===== src/rtl/store_pkg.sv =====
// Shared types for the store packer: size encodings and the packed write-buffer entry.
package store_pkg;

  typedef enum logic [1:0] {
    SZ_BYTE = 2'd0,
    SZ_HALF = 2'd1,
    SZ_WORD = 2'd2,
    SZ_RSVD = 2'd3
  } st_size_e;

  typedef struct packed {
    logic [31:0] addr;
    logic [31:0] wdata;
    logic [3:0]  be;
  } st_entry_t;

endpackage


===== src/rtl/store_lane_pack.sv =====
// Combinational byte-lane packer: size/offset -> replicated wdata, byte enable, word address.
// Alignment checking is present only when STORE_ALIGN_CHECK_EN is defined.
module store_lane_pack
  import store_pkg::*;
(
  input  logic [31:0] addr_i,
  input  logic [31:0] data_i,
  input  logic [1:0]  size_i,
  output logic [31:0] waddr_o,
  output logic [31:0] wdata_o,
  output logic [3:0]  be_o,
  output logic        misaligned_o
);

  always_comb begin
    waddr_o      = {addr_i[31:2], 2'b00};
    wdata_o      = data_i;
    be_o         = 4'b1111;
    misaligned_o = 1'b0;
    unique case (st_size_e'(size_i))
      SZ_BYTE: begin
        wdata_o = {4{data_i[7:0]}};
        be_o    = 4'b0001 << addr_i[1:0];
      end
      SZ_HALF: begin
        wdata_o = {2{data_i[15:0]}};
        be_o    = addr_i[1] ? 4'b1100 : 4'b0011;
`ifdef STORE_ALIGN_CHECK_EN
        misaligned_o = addr_i[0];
`endif
      end
      SZ_WORD: begin
`ifdef STORE_ALIGN_CHECK_EN
        misaligned_o = (addr_i[1:0] != 2'b00);
`endif
      end
      default: begin
        // Reserved size behaves as a word store unless alignment checking rejects it.
`ifdef STORE_ALIGN_CHECK_EN
        misaligned_o = 1'b1;
`endif
      end
    endcase
  end

endmodule


===== src/rtl/store_pack.sv =====
// Store packer and write buffer: packs sb/sh/sw requests and queues them toward data memory.
// Optional alignment rejection is enabled by defining STORE_ALIGN_CHECK_EN.
module store_pack
  import store_pkg::*;
#(
  parameter int DEPTH = 2
) (
  input  logic                       clk,
  input  logic                       reset,
  input  logic                       st_valid,
  output logic                       st_ready,
  input  logic [31:0]                st_addr,
  input  logic [31:0]                st_data,
  input  logic [1:0]                 st_size,
  output logic                       mem_valid,
  input  logic                       mem_ready,
  output logic [31:0]                mem_addr,
  output logic [31:0]                mem_wdata,
  output logic [3:0]                 mem_be,
  output logic                       misalign_err,
  output logic [$clog2(DEPTH):0]     count
);

  localparam int AW = $clog2(DEPTH);
  localparam int CW = AW + 1;

  // Handshakes: a transfer happens on a rising edge where valid && ready. Ready does not
  // depend on valid; a full buffer refuses requests even if the head drains that cycle.
  st_entry_t         fifo_q [DEPTH];
  logic [AW-1:0]     wr_ptr_q, wr_ptr_d;
  logic [AW-1:0]     rd_ptr_q, rd_ptr_d;
  logic [CW-1:0]     count_q, count_d;
  logic              misalign_q, misalign_d;

  st_entry_t         new_entry;
  st_entry_t         head;
  logic              misaligned;
  logic              accept, enq, deq;

  store_lane_pack u_lane_pack (
    .addr_i       (st_addr),
    .data_i       (st_data),
    .size_i       (st_size),
    .waddr_o      (new_entry.addr),
    .wdata_o      (new_entry.wdata),
    .be_o         (new_entry.be),
    .misaligned_o (misaligned)
  );

  assign st_ready  = (count_q != CW'(DEPTH));
  assign mem_valid = (count_q != '0);
  assign accept    = st_valid && st_ready;
  assign enq       = accept && !misaligned;
  assign deq       = mem_valid && mem_ready;

  always_comb begin
    wr_ptr_d   = wr_ptr_q;
    rd_ptr_d   = rd_ptr_q;
    count_d    = count_q;
    misalign_d = accept && misaligned;
    if (enq) wr_ptr_d = wr_ptr_q + 1'b1;
    if (deq) rd_ptr_d = rd_ptr_q + 1'b1;
    unique case ({enq, deq})
      2'b10:   count_d = count_q + 1'b1;
      2'b01:   count_d = count_q - 1'b1;
      default: count_d = count_q;
    endcase
  end

  always_ff @(posedge clk) begin
    if (!reset) begin
      wr_ptr_q   <= '0;
      rd_ptr_q   <= '0;
      count_q    <= '0;
      misalign_q <= 1'b0;
    end else begin
      wr_ptr_q   <= wr_ptr_d;
      rd_ptr_q   <= rd_ptr_d;
      count_q    <= count_d;
      misalign_q <= misalign_d;
    end
  end

  // Storage needs no reset: empty-state outputs are masked by mem_valid.
  always_ff @(posedge clk) begin
    if (enq) fifo_q[wr_ptr_q] <= new_entry;
  end

  assign head         = fifo_q[rd_ptr_q];
  assign mem_addr     = mem_valid ? head.addr  : 32'h0;
  assign mem_wdata    = mem_valid ? head.wdata : 32'h0;
  assign mem_be       = mem_valid ? head.be    : 4'h0;
  assign misalign_err = misalign_q;
  assign count        = count_q;

endmodule


===== config.mk =====
export PLATFORM = asap7
export DESIGN_NAME = store_pack
export DESIGN_NICKNAME = d
export VERILOG_FILES = /design/src/rtl/store_pkg.sv /design/src/rtl/store_lane_pack.sv /design/src/rtl/store_pack.sv
export SDC_FILE = /design/constraint.sdc
export NUM_CORES = 1
export LEC_CHECK = 0
export BUFFER_PORTS_ARGS = -buffer_cell BUFx2_ASAP7_75t_R
export CORE_MARGIN = 1
export CORE_UTILIZATION = 50
export CORNER = TC
export DETAILED_ROUTE_END_ITERATION = 12
export PLACE_DENSITY = 0.77
export SLEW_MARGIN = 20
export SYNTH_ARGS = -nofsm -noshare
export SYNTH_HDL_FRONTEND = slang
export SYNTH_SLANG_ARGS = --single-unit

===== constraint.sdc =====
# times in ps, capacitances in fF
create_clock -name clk -period 560 [get_ports clk]
set_clock_uncertainty 5 [all_clocks]
set_input_delay 84 -clock clk [delete_from_list [all_inputs] [get_ports clk]]
set_output_delay 84 -clock clk [all_outputs]
set_load 1 [all_outputs]

* Word-level counts from Yosys, hierarchy flattened
Memory sizes are Yosys's and may differ from the RTL's. A register that Yosys moved wholly into a read port is not among the register bits.
Cells that the tools add are included.
Widths: inputs -> output; s select.
** Word-level totals
- Bits in registers :: 4
- Memory bits (writable) :: 132
- Input port bits :: 70
- Output and inout bits :: 73
- Memories :: 1
** Cells by class
- Add/subtract/negate cells :: 4
- Equal/unequal tests :: 4
- Shift operators :: 1
- Multiplexer cells :: 11
- Reductions and logical operators :: 5
** Memories
- fifo_q :: words 2, bits a word 66, read ports 1, clocked after Yosys merged registers in 1, wr ports 1, RTL line store_pack.sv:29 : st_entry_t fifo_q [DEPTH];
** Operators by type and width (number)
- $mux 32 :: 2
- $pmux 32 s2 :: 1
- $mux 4 :: 2
- $pmux 4 s2 :: 1
- $eq 2x1->1 const B :: 2
- $mux 1 :: 4
- $pmux 2 s2 :: 1
- $reduce_bool 2->1 :: 2
- $shl 1x2->4 const A :: 1
- $add 1x1->1 const B :: 2
- $add 2x1->2 const B :: 1
- $eq 2x2->1 const B :: 1
- $logic_and 1x1->1 :: 2
- $logic_not 2->1 :: 1
- $ne 2x2->1 const B :: 1
- $sub 2x1->2 const B :: 1

* Logic depth before layout (Yosys ltp)
Gate-level depths: netlist of the first run.
- Depth after elaboration :: 4
- Mapped depth :: 7

* Cells and area by module
A second synthesis of the first run with hierarchy kept.
** Unflattened totals
- Cell total of the unflattened synthesis :: 839
- Area, all modules :: 105.530 µm²
** By module, submodules not included
- store_pack :: times used 1, cells an instance 717, area an instance 94.755 µm², seq. area each 41.407 µm²
- store_lane_pack :: times used 1, cells an instance 122, area an instance 10.775 µm², seq. area each 0.000 µm²

* Least setup slack after synthesis of the first run
No wires, ideal clock.
- Kind :: reg2out
- Start :: register count_q[0], in the netlist count[0]
- End :: output port mem_wdata[15]
- Data arrival time :: 196.5 ps
- Path slack :: 274.5 ps
- Stages on the path, launching flop included :: 6
- Path through :: DFFHQNx1 -> BUFx12f -> NAND2x1 -> BUFx2 -> BUFx2 -> OA211x2
** Between the ends
- Longest elaborated chain between the ends :: 2
** Ends and longest elaborated chain
- start, declared :: RTL line store_pack.sv:32 : logic [CW-1:0] count_q, count_d;
- start signal, assigned :: RTL line store_pack.sv:79 : count_q <= count_d;
- $reduce_bool 2->1 :: RTL line store_pack.sv:51 : assign mem_valid = (count_q != '0);
- $mux 32 :: RTL line store_pack.sv:91 : assign mem_wdata = mem_valid ? head.wdata : 32'h0;
- end, declared :: RTL line store_pack.sv:18 : output logic [31:0] mem_wdata,
Every way passes these cells.

==> results of run 1 <==
metrics by stage:
stage | hold slack (ps) | cell area (µm²) | utilization | cells | setup slack, ps
6_report | 18.0 | 110 | 0.577 | 991 | 95.1
5_1_grt | 11.9 | 110 | 0.577 | 991 | 90.4
4_1_cts | 15.7 | 110 | 0.575 | 989 | 110
3_5_place_dp | 60.1 | 104 | 0.547 | 957 | 200
3_3_place_gp | 60.3 | 104 | 0.547 | 957 | 202
2_1_floorplan | 58.6 | 96.9 | - | 775 | 275
worst max-delay path: cells and delay by family, from the launching register on:
kind	cells	cell delay, ps
AOI/OAI and AO/OA	1	31
DFF	1	118
buffers and inverters	2	74
and+or+nand+nor	1	33
sequential cells by signal, indices dropped and copies added (netlist names), named ones only:
signal,flops
wr_ptr_q,1
rd_ptr_q,1
count,2
fifo_q,132
cells by family (layout without fill, tap and decap cells):
logic type             after synthesis  in the layout
AOI/OAI and AO/OA                  256            256
and+or+nand+nor                    226            226
buffers and inverters              153            267
DFF                                137            137
other                                1              3
routing by layer:
| metal | vias up | track usage | routed length [µm] |
|---|---|---|---|
| M2 | 3466 | 0.212 | 752 |
| M1 | 2717 | - | - |
| M6 | 0 | 0 | 0 |
| M7 | - | 0 | 0 |
| M3 | 322 | 0.165 | 814 |
| M4 | 96 | 0.0339 | 195 |
| M5 | 0 | 0.0326 | 89 |
cell type report:
type	count	area, µm²	area share
flip-flops and latches	137	40.0	0.362
inverters	89	4.01	0.0363
repair buffers	146	11.2	0.102
clock inverters	7	0.598	0.00542
well taps	102	2.97	0.0270
tie cells	3	0.131	0.00119
multi-input cells	482	46.5	0.422
clock buffers	25	4.88	0.0443
power breakdown:
group	internal [W]	switching [W]
sequential	0.000381	0.0000323
clock	0.000185	0.000117
combinational	0.000123	0.0000972
Yosys cell counts (all sizes together):
| library cell | instances |
|---|---|
| NAND2 | 101 |
| BUF | 64 |
| OR3 | 1 |
| TIELO | 1 |
| DFFHQN | 137 |
| AND3 | 2 |
| NOR3 | 1 |
| AND2 | 56 |
| INV | 89 |
| AO21 | 116 |
| OR2 | 19 |
| NOR2 | 46 |
| AOI21 | 10 |
| OA21 | 52 |
| OA211 | 77 |
| AO211 | 1 |
cells in the final DEF, fill, tap and decap left out, drive strengths merged:
master,Yosys,layout
BUF,64,171
DFFHQN,137,137
AO21,116,116
NAND2,101,101
INV,89,96
OA211,77,77
AND2,56,56
OA21,52,52
NOR2,46,46
OR2,19,19
AOI21,10,10
TIELO,1,3
AND3,2,2
AO211,1,1
NOR3,1,1
OR3,1,1
path summary, 6_finish.rpt:
check,from,end,slack (ps),depth (start not counted)
max,flop,mem_addr[5],95,4
min,st_addr[17],fifo_q[0][51],18,2
max reg2reg,count[0],fifo_q[0][42],214,5
min reg2reg,fifo_q[1][4],fifo_q[1][4],61,2
==> flow_summary.ini, run 1 <==
[status]
status = finished, final reports clean

[global_routing]
grt_first_pass_wirelength_um = 2890
globalRouteOverflowTotal = 0
grt_max_degree = 70
grt_pass1_vias = 6063
grt_usage = 0.0899

[routing]
ant_nets = 0
viasPerCell = 6.66
routedWlPerCell_um = 1.87
postRouteWirelength_um = 1850
first_pass_iters = 4
dr_total_vias = 6601
drc = 0
drtIter0Drc = 154

[setup_path]
arrival_ps = 376
slowest_stage = DFFHQNx3
required_ps = 471
crit_path_end_kind = primary output
worstPathMaxFanout = 60
crit_type = reg2out
worstPathCellList = BUFx6f > NAND2x1 > OA211x2 > BUFx2
max_stage_delay_ps = 118
cp-start-kind = flop

[clock_network]
clockBufferDepth = 2
holdBufCountCts = 0
clock_latency_ps = 82
cts_resized = 0
cts_root_buf = BUFx4
cts-htree-levels = 4
clock_sinks = 137
clk_pin_slew_ps = 15
cts_made_buffers = 17
cts_setup_buffers = 0
cts_tree = built

[floorplanning]
start_util = 0.507
die_w_um = 15.9
die_h_um = 15.9
floorplan.rows = 51
pin_count = 143
die-area_um2 = 253
core_region_area_um2 = 191

[cells_and_area]
syn2layout_area_growth_pct = 13.9
nNetsFinal = 946
antenna_cells = 0
drive_above_1_share = 0.474
num-fill-cells = 1069

[synthesis]
yosysTopAreaCell = DFFHQNx1
synth_comb_area_leader = compound AO/OA/AOI/OAI gates
synth-simple-area-share = 0.208
synth.top_cell.area_share = 0.412
synthTopCellsByArea = DFFHQNx1, OA211x2, NAND2x1, AO21x1, OA21x2
synthAdderAreaFrac = 0
synth_xor_area_frac = 0
synth_cell_types = 23
synth_compound_area_frac = 0.272
synth_area_per_cell_um2 = 0.125
synth-seq-area-share = 0.412
syn_area_um2 = 96.9
ys_ff_latch = 137
yosysWarnings = 1
syn_inst = 773

[worst_hold_path]
hold_path.class = in2reg

[placement]
place.gp.congestion = 0.547
dp_hpwl_um = 1260
portBuffers = 139

[sta]
finalMaxSlewViolations = 0
tightest_slew_ps = 213
fin_crit_ps = 465
period_share = 0.830
finalSetupViolations = 0
hold_viol = 0
max_freq_mhz = 2150
setup-tns-final_ps = 0
rsz0062_at_grt = no
max_slew_margin = 0.334

[pwr]
power_density_nw_per_um2 = 8480
p_leak_nw = 97.8
peakVddDrop_mv = 2.50
power_w = 0.000936

[flow_run]
maxCapViolCount = 0
No activity file was read; power rests on OpenSTA's default activity.
==> run 2, diff against run 1 <==
==> constraint.sdc (replaced) <==
# times in ps, capacitances in fF
create_clock -name clk -period 440 [get_ports clk]
set_clock_uncertainty 5 [all_clocks]
set_input_delay 66 -clock clk [delete_from_list [all_inputs] [get_ports clk]]
set_output_delay 66 -clock clk [all_outputs]
set_load 1 [all_outputs]
==> flow_summary.ini, run 2 (synthesized netlist as in run 1, its figures left out) <==
[status]
status = finished with violations
failed_checks = setup timing

[routing]
drc = 0
postRouteWirelength_um = 1900
dr_total_vias = 6788
viasPerCell = 6.62
first_pass_iters = 4
drtIter0Drc = 123
wl_m2_um = 757
route.m3.wl_um = 840
ant_nets = 0
dr_wl_m4_um = 207
routedWlPerCell_um = 1.85

[floorplanning]
core_region_area_um2 = 191
die-area_um2 = 253
die_h_um = 15.9
start_util = 0.507
pin_count = 143
die_w_um = 15.9
floorplan.rows = 51

[flow_run]
maxCapViolCount = 0

[worst_hold_path]
hp-start = st_data[6]
holdPathStages = 2
hold_path_end = fifo_q[0][10]
hold_path.class = in2reg

[sta]
finalSetupViolations = 13
finalMaxSlewViolations = 0
max_freq_mhz = 2220
hold_viol = 0
setup_slack_ps = -11.2
setup-tns-final_ps = -109
tightest_slew_ps = 284
period_share = 1.03
max_slew_margin = 0.114
rsz0062_at_grt = yes
fin_crit_ps = 451

[cells_and_area]
nNetsFinal = 980
antenna_cells = 0
syn2layout_area_growth_pct = 17.5
layout_common_cells = BUFx2, DFFHQNx1, NAND2x1
drive_above_1_share = 0.494
largest_reg_flops = 132
utilization = 0.596
fin_area_um2 = 114
num-fill-cells = 1035
top_register = fifo_q
final_common_cell = BUFx2

[clock_network]
cts_made_buffers = 17
clockBufferDepth = 2
cts_root_buf = BUFx4
clk_pin_slew_ps = 15
clock_latency_ps = 83
cts_tree = built
cts_setup_buffers = 0
cts-htree-levels = 4
clock_sinks = 137

[global_routing]
grt_first_pass_wirelength_um = 2950
grt_usage = 0.0917
grt_max_degree = 133
grt_pass1_vias = 6236
globalRouteOverflowTotal = 0

[setup_path]
crit_path_end_kind = primary output
worstPathMaxFanout = 132
crit_type = reg2out
cp_top_family = compound AO/OA/AOI/OAI gates
arrival_ps = 380
required_ps = 369
r2r_cells = 5
r2r-start = count[0]
cp-start-kind = flop
critPathBufInv = 2
max_stage_delay_ps = 81
r2r_end = fifo_q[0][62]
reg2reg_setup_slack_ps = 141
worstPathCellList = BUFx10 > OA211x2 > BUFx2
slowest_stage = OA211x2

[placement]
placed_cell_area_um2 = 105
portBuffers = 139
place_ws_ps = 106
dp_hpwl_um = 1280
place.gp.congestion = 0.543

[pwr]
peakVddDrop_mv = 3.91
p_leak_nw = 102
power_density_nw_per_um2 = 11000
run 2: cell count changes in the layout (fill, tap and decap cells not counted), sizes merged:
cell	before	now
BUF	171	205
CKINVDC	0	1
INV	96	95
run 2: worst reg2reg max path, delay by kind of cell, from the launching register on:
kind                   cells  stage delay [ps]
DFF                        1               88
AOI/OAI and AO/OA          2               93
buffers and inverters      2               73
and+or+nand+nor            1               33
run 2: per-stage QoR:
stage	hold slack, ps	total power, W	instances
after CTS	0.151	0.00125	1018
after global placement	60.6	0.000817	962
final	7.18	0.00125	1025
after detailed placement	60.0	0.000818	962
after floorplan	58.6	0.000770	775
after global routing	3.04	0.00128	1025
run 2: layout make-up:
cell class	instances	area [µm²]	area share
tie cells	3	0.131	0.00115
repair buffers	180	13.7	0.120
flip-flops and latches	137	40.0	0.351
clock inverters	7	0.919	0.00807
well taps	102	2.97	0.0261
multi-input cells	482	46.5	0.409
inverters	89	4.01	0.0352
clock buffers	25	5.57	0.0489
run 2: worst max path at each step:
stage | endpoint | slack (ps) | cells after the start
after detailed placement | mem_wdata[10] | 106 | 4
after CTS | mem_wdata[10] | 14 | 4
after global routing | mem_wdata[12] | -0.2 | 4
after floorplan | mem_wdata[15] | 173 | 5
final | mem_wdata[7] | -11 | 3
after global placement | mem_wdata[0] | 110 | 4
run 2: repair_timing:
| action | 4_1_cts | 5_1_grt |
|---|---|---|
| endpoints found under the setup margin | 0 | 34 |
| resized for setup | 0 | 1 |
| hold buffers | 24 | 7 |
| hold endpoints to repair | 25 | 7 |
run 2: routing by layer:
layer | GRT usage | vias up | part of all wire
M3 | 0.166 | 364 | 0.44
M4 | 0.0412 | 80 | 0.11
M1 | - | 2785 | -
M2 | 0.214 | 3559 | 0.40
M7 | 0 | - | 0
M5 | 0.0305 | 0 | 0.048
M6 | 0 | 0 | 0
run 2: report_power, final:
group,internal [W],total (W),switching [W]
logic,0.000161,0.000289,0.000128
registers,0.000485,0.000524,0.0000388
clock network,0.000276,0.000435,0.000159
